File: config.mk
export PLATFORM = ihp-sg13g2
export DESIGN_NAME = cbd_byte_buffer
export DESIGN_NICKNAME = d
export VERILOG_FILES = /design/src/rtl/cbd_byte_buffer.sv
export SDC_FILE = /design/constraint.sdc
export NUM_CORES = 1
export LEC_CHECK = 0
export ABC_AREA = 1
export BUFFER_PORTS_ARGS = -buffer_cell sg13g2_buf_2
export CAP_MARGIN = 20
export CORE_ASPECT_RATIO = 1.75
export CORE_MARGIN = 20
export CORE_UTILIZATION = 45
export CTS_CLUSTER_SIZE = 5
export DETAILED_ROUTE_END_ITERATION = 8
export GPL_TIMING_DRIVEN = 0
export PLACE_DENSITY = 0.67
export SLEW_MARGIN = 30
export SYNTH_ARGS = -nofsm -noshare
export SYNTH_HDL_FRONTEND = slang
export SYNTH_SLANG_ARGS = --single-unit
File: constraint.sdc
create_clock -name clk -period 1.45 [get_ports clk]
set_clock_uncertainty 0.2 [all_clocks]
set_input_delay 0.145 -clock clk [delete_from_list [all_inputs] [get_ports clk]]
set_output_delay 0.145 -clock clk [all_outputs]
set_load 0.02 [all_outputs]
File: src/rtl/cbd_byte_buffer.sv
// cbd_byte_buffer: collects the SHAKE256 PRF squeeze stream for one noise
// polynomial into a BYTE_COUNT-byte array and holds it for the CBD sampler
// until the consumer acknowledges it.
// Optional feature: define CBD_BUF_CHECK_EN to enable the sticky protocol
// error flag (err); otherwise err is tied low and the check logic is absent.
module cbd_byte_buffer #(
  parameter int unsigned WORD_W     = 64,
  parameter int unsigned BYTE_COUNT = 128
) (
  input  logic                          clk,
  input  logic                          reset,
  input  logic                          start,
  input  logic                          in_valid,
  input  logic [WORD_W-1:0]             in_data,
  output logic                          in_ready,
  output logic [7:0]                    out_bytes [BYTE_COUNT-1:0],
  output logic [$clog2(BYTE_COUNT):0]   out_len,
  output logic                          out_valid,
  input  logic                          out_ack,
  output logic                          busy,
  output logic                          err
);

  localparam int unsigned NWORDS = BYTE_COUNT * 8 / WORD_W;
  localparam int unsigned WB     = WORD_W / 8;
  localparam int unsigned CW     = $clog2(NWORDS) + 1;
  localparam int unsigned LW     = $clog2(BYTE_COUNT) + 1;

  localparam logic [1:0] IDLE = 2'd0;
  localparam logic [1:0] FILL = 2'd1;
  localparam logic [1:0] HOLD = 2'd2;

  localparam logic [CW-1:0] LAST_CNT = CW'(NWORDS - 1);
  localparam logic [LW-1:0] LEN      = LW'(BYTE_COUNT);

  logic [1:0]    state;
  logic [CW-1:0] cnt;
  logic          accept;

  // A word is taken only in FILL and only when no restart is requested
  // in the same cycle (a concurrent start discards the word).
  always_comb begin
    accept = (state == FILL) && in_valid && !start;
  end

  // Status outputs are pure decodes of the state register.
  always_comb begin
    in_ready  = (state == FILL);
    out_valid = (state == HOLD);
    busy      = (state != IDLE);
    out_len   = LEN;
  end

  // Control FSM and word counter.
  always_ff @(posedge clk or negedge reset) begin
    if (!reset) begin
      state <= IDLE;
      cnt   <= '0;
    end else begin
      case (state)
        IDLE: begin
          if (start) begin
            state <= FILL;
            cnt   <= '0;
          end
        end
        FILL: begin
          if (start) begin
            cnt <= '0;
          end else if (in_valid) begin
            if (cnt == LAST_CNT) state <= HOLD;
            cnt <= cnt + 1'b1;
          end
        end
        HOLD: begin
          if (out_ack) state <= IDLE;
        end
        default: state <= IDLE;
      endcase
    end
  end

  // Byte array write: each byte compares its own word slot against cnt,
  // so every index is a constant and no variable part-select is needed.
  always_ff @(posedge clk or negedge reset) begin
    if (!reset) begin
      for (int unsigned b = 0; b < BYTE_COUNT; b++) out_bytes[b] <= '0;
    end else if (accept) begin
      for (int unsigned b = 0; b < BYTE_COUNT; b++) begin
        if (cnt == CW'(b / WB)) out_bytes[b] <= in_data[(b % WB) * 8 +: 8];
      end
    end
  end

`ifdef CBD_BUF_CHECK_EN
  logic err_q;

  // Sticky flag: a PRF word offered while not filling, or an ack with no
  // array on offer.
  always_ff @(posedge clk or negedge reset) begin
    if (!reset) begin
      err_q <= 1'b0;
    end else if ((in_valid && (state != FILL)) || (out_ack && (state != HOLD))) begin
      err_q <= 1'b1;
    end
  end

  assign err = err_q;
`else
  assign err = 1'b0;
`endif

endmodule

After elaboration in Yosys (flattened, before gate mapping)
Cells that the tools add are included.
Storage, ports and cells
  bits of input ports: 69
  word-level logic and storage cells: 189
  register bits after elaboration: 1031
  output and inout bits: 1036
Cells by class
  eq/ne operators: 23
  add/sub/neg operators: 1
  mux-type cells: 10
  reduce and logical (&&, ||, !) cells: 25
Operators by type and width (count)
  $eq 5x4->1 const B: 8
  $reduce_and 2->1: 16
  $eq 5x3->1 const B: 4
  $mux 5: 3
  $eq 5x2->1 const B: 2
  $mux 2: 5
  $pmux 5 s2: 1
  $ne 2x2->1 const B: 3
  $pmux 2 s3: 1
  $add 5x1->5 const B: 1
  $eq 5x1->1 const B: 1
  $logic_not 5->1: 1
  $reduce_and 5->1: 1
  $ne 2x1->1 const B: 2
  $reduce_bool 2->1: 2
  $ne 3x3->1 const B: 1
  $reduce_and 3->1: 1
  $eq 2x1->1 const B: 1
  $eq 2x2->1 const B: 1
  $logic_and 1x1->1: 2
  $logic_not 2->1: 1
  $logic_not 1->1: 1

Logic depth before layout (Yosys ltp)
Gate-level depths: netlist of run 1.
  depth in word-level cells: 5
  mapped depth: 10
  mapped depth without buffers: 8

Least setup slack after synthesis of run 1
Ideal clock, no wire load.
  path type: flip-flop to flip-flop
  start point: register state[1]
  end point: register out_bytes[32] (netlist bit)
  cell stages (with the launch flop): 11
  arrival: 985 ps
  slack: 145 ps
  period minus slack after synthesis: 1305 ps
  library setup time: 120 ps
  buffers on the path: 4
  data required time: 1130 ps
  path through: dfrbpq_1 > inv_8 > nand2_2 > nor2_2 > buf_8 > buf_16 > nand4_1 > buf_8 > buf_16 > nand2_2 > nand2_2
On the way
  longest elaborated chain between the ends: 4
RTL lines
  from (decl): RTL line 36  | logic [1:0] state;
  from (signal assigned): RTL line 57  | state <= IDLE;
  from (signal assigned): RTL line 63  | state <= FILL;
  from (signal assigned): RTL line 71  | if (cnt == LAST_CNT) state <= HOLD;
  $eq 2x1->1: RTL line 43  | accept = (state == FILL) && in_valid && !start;
  $logic_and 1x1->1 (2 in a row): RTL line 43
  $reduce_and 2->1 (no line)
  to (signal, indexed assignment): RTL line 90  | if (cnt == CW'(b / WB)) out_bytes[b] <= in_data[(b % WB) * 8 +: 8];
  to (decl): RTL line 16  | output logic [7:0] out_bytes [BYTE_COUNT-1:0],
Every way passes these cells.
A chain may end at the register's enable or synchronous reset.

Final worst setup path of run 1
  start point: input port start
  end point: register out_bytes[68] (netlist bit)
On the way
  longest elaborated chain between the ends: 3
RTL lines
  from (decl): RTL line 12  | input logic start,
  $logic_not 1->1: RTL line 43
  $logic_and 1x1->1: RTL line 43
  $reduce_and 2->1 (no line)
Every way passes these cells.

==> results.py, run 1 <==
metrics = {
    "run_status": {
        "status": "finished, violations left",
        "violations": "fanout limit, setup timing",
    },
    "logic_synthesis": {
        "yosysUniqueCellTypes": 26,
        "synth_top_area_cell": "dfrbpq_1",
        "synth.most_common_cell": "nand2_1",
        "synth-seq-cells": 1031,
        "synth.top_cells.by_count": "1,035 x nand2_1, 1,031 x dfrbpq_1, 976 x nand4_1",
        "syn_area_per_cell_um2": 19.0,
        "synth_cells": 4762,
        "ys.flop_type": "dfrbpq_1",
        "yosys_warnings": 1,
        "syn_area_um2": 90600,
        "synthTopCellsByArea": "dfrbpq_1 56%, nand4_1 12%, nand2_2 12%",
        "synth_top_area_share_pct": 55.7,
        "yosysSeqAreaShare_pct": 55.7,
    },
    "sta": {
        "slew_headroom_pct": 79.5,
        "grt_setup_unrepaired": "true",
        "post-route-min-period_ps": 1790,
        "tightest_slew_ps": 513,
        "hold_ws_ps": 85.0,
        "drv_slew": 0,
        "max_freq_ghz": 0.558,
        "fanout_violations": 2,
        "timing.final.ws_setup_ps": -341,
        "finalCritPeriodShare_pct": 124,
        "finalHoldViolCount": 0,
        "finalSetupViolations": 1065,
    },
    "floorplanning": {
        "coreArea_um2": 200000,
        "tapCellCount": 0,
        "start_util_pct": 45.4,
        "ios": 1105,
        "dieArea_um2": 240000,
        "die_h_um": 634,
        "rows": 156,
        "die_w_um": 379,
    },
    "cells_and_area": {
        "nNetsFinal": 7129,
        "drive_above_1_share_pct": 47.0,
        "fillers": 8803,
        "fin_cells": 7076,
        "area.growth.synth_to_final_pct": 46.8,
    },
    "placement": {
        "place.gp.congestion": 0.644,
        "post-place-ws_ps": -1530,
        "io_buffers": 1031,
        "place_inst": 6492,
        "dp_hpwl_um": 297000,
    },
    "worst_setup_path": {
        "critPathMaxFanout": 8,
        "arrival_ps": 1920,
        "end_kind": "register",
        "reg2reg_from": "state[1]",
        "worstPathRequired_ps": 1580,
        "reg2regPathDepth": 13,
        "cp-start-kind": "primary input",
        "critical_path_class": "in -> reg",
        "rr_endpoint": "out_bytes[288]",
        "regToRegSetupSlack_ps": -340,
    },
    "grt": {
        "grt_usage_pct": 19.0,
        "grt_pass1_wl_um": 479000,
        "grt_pass1_vias": 45500,
        "antenna_found_initial": 8,
        "grt_max_degree": 17,
        "grt-ovfl-total": 0,
    },
    "drt": {
        "drt-total-wl_um": 374000,
        "viasPerCell": 7.13,
        "wl_per_cell_um": 52.8,
        "ant_nets": 0,
        "drc_errors": 0,
        "initialDrtViolationCount": 5395,
        "dr.pass1.iters": 5,
        "via_count": 50500,
    },
    "min_path": {
        "min_path_type": "reg -> reg",
        "hold_start": "out_bytes[1014]",
        "min_to": "out_bytes[1014]",
        "holdPathStages": 2,
    },
    "power": {
        "p_leak_nw": 5740,
        "ir_drop_v": 0.0294,
        "power_mw": 112,
        "p_per_area_nw_per_um2": 845,
    },
    "flow_run": {
        "maxCapViolCount": 0,
    },
    "cts": {
        "clock_sinks": 1031,
        "cts_buffers": 256,
        "clkSlewWorstSetupHoldPaths_ps": 20,
        "clockBufferDepth": 4,
        "cts_max_level": 5,
        "clockRootBuffer": "buf_16",
        "cts_tree": "built",
        "clkLatencyLatePin_ps": 450,
    },
}
==> worst max-delay path, stage by stage <==
cell and delay [ps]:
buf_2 50, dlygate4sd3_1 410, inv_2 40, nand2_2 100
nor2_2 100, buf_8 100, buf_16 70, buf_16 60
buf_16 60, buf_8 60, nand4_1 150, buf_8 140
buf_16 90, buf_16 90, buf_16 70, buf_16 80
nand2_2 30, nand2_2 50
==> layer usage <==
metal / GRT usage, % / part of all wire (%) / wire length (um) / up-vias
Metal5: 0.00142 / 0.22 / 809 / -
Metal3: 27.3 / 40 / 149000 / 3553
Metal1: - / - / - / 21600
Metal2: 47.2 / 48 / 180000 / 25200
Metal4: 3.84 / 12 / 43500 / 95
==> stage by stage <==
step                      instance area (um^2)  util (%)   TNS, ps
after CTS                               123000      61.7   -276520
after floorplan                          90700         -         0
after detailed placement                105000      52.6  -1505710
final                                   133000      66.6   -201390
after global placement                  100000      50.1         -
after global routing                    133000      66.6   -288860
==> how the worst max path moves through the flow <==
stage | startpoint | endpoint | slack (ps) | cells past startpoint
floorplan | state[1] | out_bytes[32] | 150 | 10
global placement | reset | out_bytes[808] | -12780 | 1
detailed placement | state[1] | out_bytes[251] | -1530 | 14
CTS | state[1] | out_bytes[292] | -430 | 14
global route | state[1] | out_bytes[782] | -430 | 14
finish | start | out_bytes[68] | -340 | 18
==> cells in the final DEF, fill, tap and decap left out <==
cell type	Yosys	final
a21oi_1	1	1
nor2_1	9	8
nor2b_2	0	1
xnor2_1	1	1
inv_8	1	1
nor3_2	2	3
dfrbpq_2	0	3
dfrbpq_1	1031	1028
inv_2	3	1
inv_1	68	69
o21ai_1	67	67
antennanp	0	1
buf_16	56	577
tielo	1	8
buf_8	161	326
buf_2	169	1247
inv_4	2	4
xor2_1	1	1
nand3_1	2	2
tiehi	1	1
buf_4	119	168
nand2b_1	2	2
nand2_2	964	991
dlygate4sd3_1	0	71
nand2_1	1035	1008
buf_1	84	505
nor2_2	4	5
nand4_1	976	976
==> timing repair <==
item                        CTS  global route
gates resized for setup     590           832
pin swaps                    25           121
hold endpoints to repair    506             0
setup buffers                87           169
setup endpoints to repair  1450          1089
hold buffers                 71             0
==> cells by family (layout without fill, tap and decap cells) <==
logic type / after synthesis / in the layout / share of synthesized area, %
DFF: 1031 / 1031 / 55.7
AOI/OAI and AO/OA: 68 / 68 / 0.681
other: 2 / 10 / 0.0160
xor gates and xnor gates: 2 / 2 / 0.0320
and+or+nand+nor: 2996 / 2996 / 31.8
buffers and inverters: 663 / 2969 / 11.7
==> state kept, by name, indices dropped and copies added (netlist names) <==
name	count
state	2
cnt	5
out_bytes	1024
==> report_power, final <==
group,internal (mW),switching [mW]
registers,45.0,2.31
clock network,27.1,11.3
logic,11.5,15.2
total,83.6,28.8
==> area by class of cell <==
cell class	instances	area, um^2	area share [%]
clock inverters	1	5.44	0.00409
repair buffers	2046	27600	20.7
flip-flops and latches	1031	50500	38.0
plain buffers	576	12500	9.41
inverters	74	439	0.330
clock buffers	272	12300	9.26
diodes	1	5.44	0.00409
tie cells	9	65.3	0.0491
multi-input cells	3066	29600	22.2
No activity file was read; power rests on OpenSTA's default activity.
==> inputs of run 2 (changes only) <==
Settings changed: CORE_MARGIN 20 to unset, SETUP_SLACK_MARGIN set to 0.3.
==> run 2 against run 1 <==
- the flow still finishes with violations (fanout limit, setup timing)
- setup slack got worse by 71 ps
- sequential share of layout area rose by 0.49 points
- register-to-register slack got worse by 70 ps
- cell count fell by 0.24%
- power fell by 1.6%
- critical path depth fell by 1
- flip-flop and latch count did not move
- combinational power fell by 7%
- first-iteration DRC count fell by 4.6%
- largest power group unchanged
==> results.py, run 2 (synthesis results as in run 1) <==
metrics = {
    "cts": {
        "clock_sinks": 1031,
        "clockBufferDepth": 4,
        "cts_tree": "built",
        "cts_max_level": 5,
        "clkLatencyLatePin_ps": 450,
        "cts_buffers": 256,
        "clockRootBuffer": "buf_16",
        "clkSlewWorstSetupHoldPaths_ps": 20,
    },
    "min_path": {
        "min_to": "out_bytes[50]",
        "min_path_type": "reg -> reg",
        "holdPathStages": 2,
        "hold_start": "out_bytes[50]",
    },
    "floorplanning": {
        "die_w_um": 374,
        "rows": 156,
        "coreArea_um2": 200000,
        "tapCellCount": 0,
        "die_h_um": 629,
        "start_util_pct": 45.4,
        "dieArea_um2": 235000,
        "ios": 1105,
    },
    "power": {
        "p_per_area_nw_per_um2": 842,
        "p_leak_nw": 5730,
        "ir_drop_v": 0.0231,
    },
    "grt": {
        "grt-ovfl-total": 0,
        "grt_pass1_vias": 45200,
        "grt_usage_pct": 19.4,
        "grt_pass1_wl_um": 477000,
        "antenna_found_initial": 14,
        "grt_max_degree": 17,
    },
    "cells_and_area": {
        "nNetsFinal": 7103,
        "regMostFlops": "out_bytes",
        "postLayoutCoreUtil_pct": 65.7,
        "drive_above_1_share_pct": 48.3,
        "final_common_cell": "buf_2",
        "area.growth.synth_to_final_pct": 44.9,
        "final_cell_area_um2": 131000,
        "largestRegisters": "out_bytes x1024, cnt x5, state x2",
        "largest_reg_flops": 1024,
        "final_cell_mix": "1,278 x buf_2, 1,130 x nand2_2, 1,029 x dfrbpq_1, 976 x nand4_1, 869 x nand2_1",
    },
    "worst_setup_path": {
        "reg2regPathDepth": 17,
        "cp-start-kind": "register",
        "cp_common_cell": "buf_16",
        "critPathMaxFanout": 8,
        "regToRegSetupSlack_ps": -410,
        "crit_chain": "inv_8 > nand2_2 > nor2_2 > buf_8 > buf_16 > buf_16 > buf_16 > nand4_1 > buf_8 > buf_16 > buf_16 > buf_16 > buf_2 > buf_16 > buf_16 > nand2_2 > nand2_2",
        "cp_slowest_cell": "dfrbpq_2",
        "max_stage_delay_ps": 210,
        "arrival_ps": 1990,
        "critical_path_class": "reg -> reg",
        "rr_endpoint": "out_bytes[329]",
        "reg2reg_from": "state[1]",
        "worstPathRequired_ps": 1580,
        "end_kind": "register",
    },
    "sta": {
        "slew_headroom_pct": 80.4,
        "finalCritPeriodShare_pct": 128,
        "finalHoldViolCount": 0,
        "tightest_slew_ps": 491,
        "drv_slew": 0,
        "timing.final.ws_setup_ps": -412,
        "fanout_violations": 5,
        "post-route-min-period_ps": 1860,
        "grt_setup_unrepaired": "true",
        "max_freq_ghz": 0.537,
        "finalSetupViolations": 1243,
    },
    "run_status": {
        "violations": "fanout limit, setup timing",
        "status": "finished, violations left",
    },
    "drt": {
        "drt-total-wl_um": 368000,
        "wl_per_cell_um": 52.1,
        "initialDrtViolationCount": 5146,
        "drc_errors": 0,
        "ant_nets": 0,
        "viasPerCell": 6.99,
        "dr.pass1.iters": 8,
        "via_count": 49300,
    },
    "placement": {
        "io_buffers": 1031,
        "place_area_um2": 106000,
        "place.gp.congestion": 0.669,
        "dp_hpwl_um": 296000,
    },
    "flow_run": {
        "maxCapViolCount": 0,
    },
}
==> run 2: cell count changes in the layout (fill, tap and decap cells not counted), moves of 19 or more <==
cell	before	now
nand2_1	1008	869
nand2_2	991	1130
buf_16	577	538
buf_1	505	542
buf_2	1247	1278
buf_8	326	297
buf_4	168	149
==> run 2: how the worst max path moves through the flow <==
stage | cells past startpoint | end | slack (ps) | start
after floorplan | 10 | out_bytes[100] | 180 | state[1]
after global placement | 1 | out_bytes[277] | -12690 | reset
after detailed placement | 15 | out_bytes[64] | -1390 | start
after CTS | 17 | out_bytes[164] | -410 | state[1]
after global routing | 16 | out_bytes[214] | -490 | state[1]
final | 17 | out_bytes[329] | -410 | state[1]
==> run 2: per-layer routing <==
metal	vias to the layer above	wire [um]	GRT usage, %
Metal1	21600	-	-
Metal2	24600	179000	48.1
Metal3	3018	147000	27.6
Metal4	98	41600	3.70
Metal5	-	846	0
==> run 2: what timing repair did <==
action	in CTS	in global routing
endpoints found under the hold margin	520	0
gates resized for setup	692	446
setup buffers	101	119
pin swaps	47	86
hold buffers	69	0
endpoints found under the setup margin	2730	2765
==> run 2: where the power goes <==
| group | switching [mW] | total (mW) | internal, mW |
|---|---|---|---|
| clock network | 11.3 | 38.4 | 27.2 |
| logic | 14.7 | 24.8 | 10.1 |
| registers | 2.33 | 47.3 | 45.0 |
==> run 2: stage by stage <==
step / instances / hold slack, ps / total power, mW / setup slack [ps] / TNS, ps
global route: 7055 / 31.9 / 113 / -492 / -358840
global placement: 5800 / 74.7 / 68.5 / -12690 / -
finish: 7059 / 80.8 / 111 / -412 / -253570
detailed placement: 6487 / 77.4 / 68.9 / -1390 / -1278700
CTS: 6935 / 5.09 / 109 / -415 / -273820
floorplan: 4769 / 42.0 / 57.9 / 180 / 0
==> run 2: critical path: cells and delay by family, from the launching register on <==
kind / cells / cell delay, ps
AND/OR/NAND/NOR: 5 / 390
flip-flops: 1 / 210
buffers and inverters: 12 / 960
==> run 2: area by class of cell <==
class | instances | area [um^2]
clock buffer | 277 | 12400
buffer | 589 | 12400
timing repair buffer | 2007 | 25500
antenna | 5 | 27.2
inverter | 74 | 435
multi-input combinational | 3066 | 30100
clock inverter | 1 | 5.44
tie | 9 | 65.3
fill | 9138 | 68500
sequential | 1031 | 50500
==> inputs of run 3 (changes only) <==
Settings changed: CELL_PAD_IN_SITES_DETAIL_PLACEMENT set to 0, CELL_PAD_IN_SITES_GLOBAL_PLACEMENT set to 2, CORE_UTILIZATION 45 to 38, PLACE_DENSITY 0.67 to 0.81, TNS_END_PERCENT set to 20.
==> run 3 against run 2 <==
- the flow still finishes with violations (fanout limit, setup timing)
- die area up 17%
- global-route usage shrank 1.8 points
- largest cell class unchanged
- critical endpoint is now out_bytes[234]
- first-iteration DRC count decreased by 9.3%
- wire length increased by 5.1%
- register-to-register slack improved by 70 ps
- non-clock buffer count is 32 lower
- critical path depth stayed put
- combinational power grew 2%
- setup slack improved by 69 ps
- count of clock-buffer cells in the layout unchanged
- largest power group unchanged
- sequential share of layout area up 0.64 points
- power rose by 0.67%
==> results.py, run 3 (synthesis results as in run 1) <==
metrics = {
    "cells_and_area": {
        "multi_input_area_um2": 29500,
        "largest_reg_flops": 1024,
        "final_cell_mix": "1,261 x buf_2, 1,032 x nand2_1, 1,028 x dfrbpq_1, 976 x nand4_1, 967 x nand2_2",
        "final_common_cell": "buf_2",
        "seq_area_um2": 50500,
        "fillers": 12700,
        "regMostFlops": "out_bytes",
        "largestRegisters": "out_bytes x1024, cnt x5, state x2",
        "postLayoutCoreUtil_pct": 54.5,
        "nNetsFinal": 7071,
        "drive_above_1_share_pct": 45.8,
        "area.growth.synth_to_final_pct": 42.6,
    },
    "min_path": {
        "min_path_type": "reg -> reg",
    },
    "grt": {
        "grt_pass1_wl_um": 501000,
        "grt_usage_pct": 17.6,
        "grt_pass1_vias": 46000,
        "grt_max_degree": 17,
        "grt-ovfl-total": 0,
        "antenna_found_initial": 19,
    },
    "floorplanning": {
        "tapCellCount": 0,
        "die_h_um": 681,
        "dieArea_um2": 275000,
        "die_w_um": 404,
        "rows": 170,
        "coreArea_um2": 237000,
        "start_util_pct": 38.3,
        "ios": 1105,
    },
    "worst_setup_path": {
        "path_depth": 17,
        "worstPathRequired_ps": 1580,
        "cp_common_cell": "buf_16",
        "crit_chain": "inv_8 > nand2_2 > nor2_2 > buf_8 > buf_16 > buf_16 > buf_16 > buf_8 > nand4_1 > buf_8 > buf_16 > buf_2 > buf_8 > buf_16 > buf_16 > nand2_2 > nand2_2",
        "max_stage_delay_ps": 200,
        "regToRegSetupSlack_ps": -340,
        "crit_family": "buffers and inverters",
        "cp-start-kind": "register",
        "path_buf_inv": 12,
        "cp_slowest_cell": "dfrbpq_2",
        "arrival_ps": 1920,
        "reg2reg_from": "state[1]",
        "critical_path_class": "reg -> reg",
        "critPathMaxFanout": 8,
        "end_kind": "register",
        "endpoint": "out_bytes[234]",
        "reg2regPathDepth": 17,
        "crit_start": "state[1]",
        "rr_endpoint": "out_bytes[234]",
    },
    "drt": {
        "wl_per_cell_um": 55.0,
        "ant_nets": 0,
        "drt-total-wl_um": 386000,
        "via_count": 48700,
        "dr.pass1.iters": 6,
        "metal3_wirelength_um": 154000,
        "dr_wl_metal4_um": 37500,
        "viasPerCell": 6.93,
        "wl_metal2_um": 195000,
        "drc_errors": 0,
        "initialDrtViolationCount": 4666,
    },
    "power": {
        "p_per_area_nw_per_um2": 861,
        "p_leak_nw": 8030,
        "ir_drop_v": 0.0299,
    },
    "sta": {
        "fin_setup_tns_ps": -209180,
        "grt_setup_unrepaired": "true",
        "slew_headroom_pct": 79.4,
        "hold_ws_ps": 81.2,
        "post-route-min-period_ps": 1790,
        "finalHoldViolCount": 0,
        "max_freq_ghz": 0.558,
        "finalSetupViolations": 1060,
        "fanout_violations": 3,
        "tightest_slew_ps": 516,
        "drv_slew": 0,
        "finalCritPeriodShare_pct": 124,
        "timing.final.ws_setup_ps": -343,
    },
    "cts": {
        "cts_buffers": 256,
        "clock_sinks": 1031,
        "clkSlewWorstSetupHoldPaths_ps": 20,
        "clockBufferDepth": 4,
        "clockRootBuffer": "buf_16",
        "cts_tree": "built",
        "clkLatencyLatePin_ps": 450,
        "cts_max_level": 5,
    },
    "placement": {
        "dp_hpwl_um": 315000,
        "place.gp.congestion": 0.663,
        "post-place-ws_ps": -1450,
        "io_buffers": 1031,
    },
    "flow_run": {
        "maxCapViolCount": 0,
    },
    "run_status": {
        "status": "finished, violations left",
        "violations": "fanout limit, setup timing",
    },
}
## run 3: cell count changes in the layout (fill, tap and decap cells not counted), sizes merged
cell	before	now
dlygate4sd3	69	72
antennanp	5	4
buf	2804	2769
## run 3: power breakdown
part / internal [mW] / switching (mW) / total, mW
Sequential: 45.0 / 2.39 / 47.4
Combinational: 10.4 / 15.0 / 25.4
Clock: 27.2 / 11.3 / 38.5
## run 3: repair_timing
| action | in CTS | in global routing |
|---|---|---|
| pin swaps | 35 | 53 |
| hold endpoints to repair | 515 | 0 |
| setup buffers | 104 | 80 |
| hold buffers | 72 | 0 |
| cloned | 0 | 0 |
| endpoints found under the setup margin | 2619 | 2753 |
| resized for setup | 722 | 362 |
## run 3: worst min path at each step
stage	startpoint	endpoint	slack, ps	depth (start not counted)
after floorplan	reset	cnt[0]	40	0
after global placement	out_bytes[26]	out_bytes[26]	80	2
after detailed placement	out_bytes[376]	out_bytes[376]	80	2
after CTS	in_valid	out_bytes[1017]	40	9
after global routing	in_valid	out_bytes[1017]	70	9
final	out_bytes[277]	out_bytes[277]	80	2
## run 3: metal layers
metal | vias up | share of wire (%) | GRT usage [%]
Metal5 | - | 0.16 | 0
Metal4 | 45 | 9.7 | 3.26
Metal3 | 2572 | 40 | 24.6
Metal2 | 24500 | 50 | 44.7
Metal1 | 21500 | - | -
## run 3: stage by stage
stage | power, mW | cells | area [um^2]
2_1_floorplan | 58.1 | 4769 | 90700
3_3_place_gp | 69.4 | 5800 | 100000
3_5_place_dp | 69.7 | 6488 | 105000
4_1_cts | 110 | 6942 | 125000
5_1_grt | 114 | 7023 | 129000
6_report | 111 | 7026 | 129000
## run 3: worst min-delay path, stage by stage (launching register included)
cell and delay [ps]:
dfrbpq_1 180, nand2_2 40, nand2_2 30
## run 3: final cells by class
class	instances	area share, %
tie	9	0.0505
timing repair buffer	1975	18.9
antenna	4	0.0168
clock buffer	277	9.56
clock inverter	1	0.00421
buffer	589	9.16
multi-input combinational	3066	22.8
sequential	1031	39.1
inverter	74	0.340
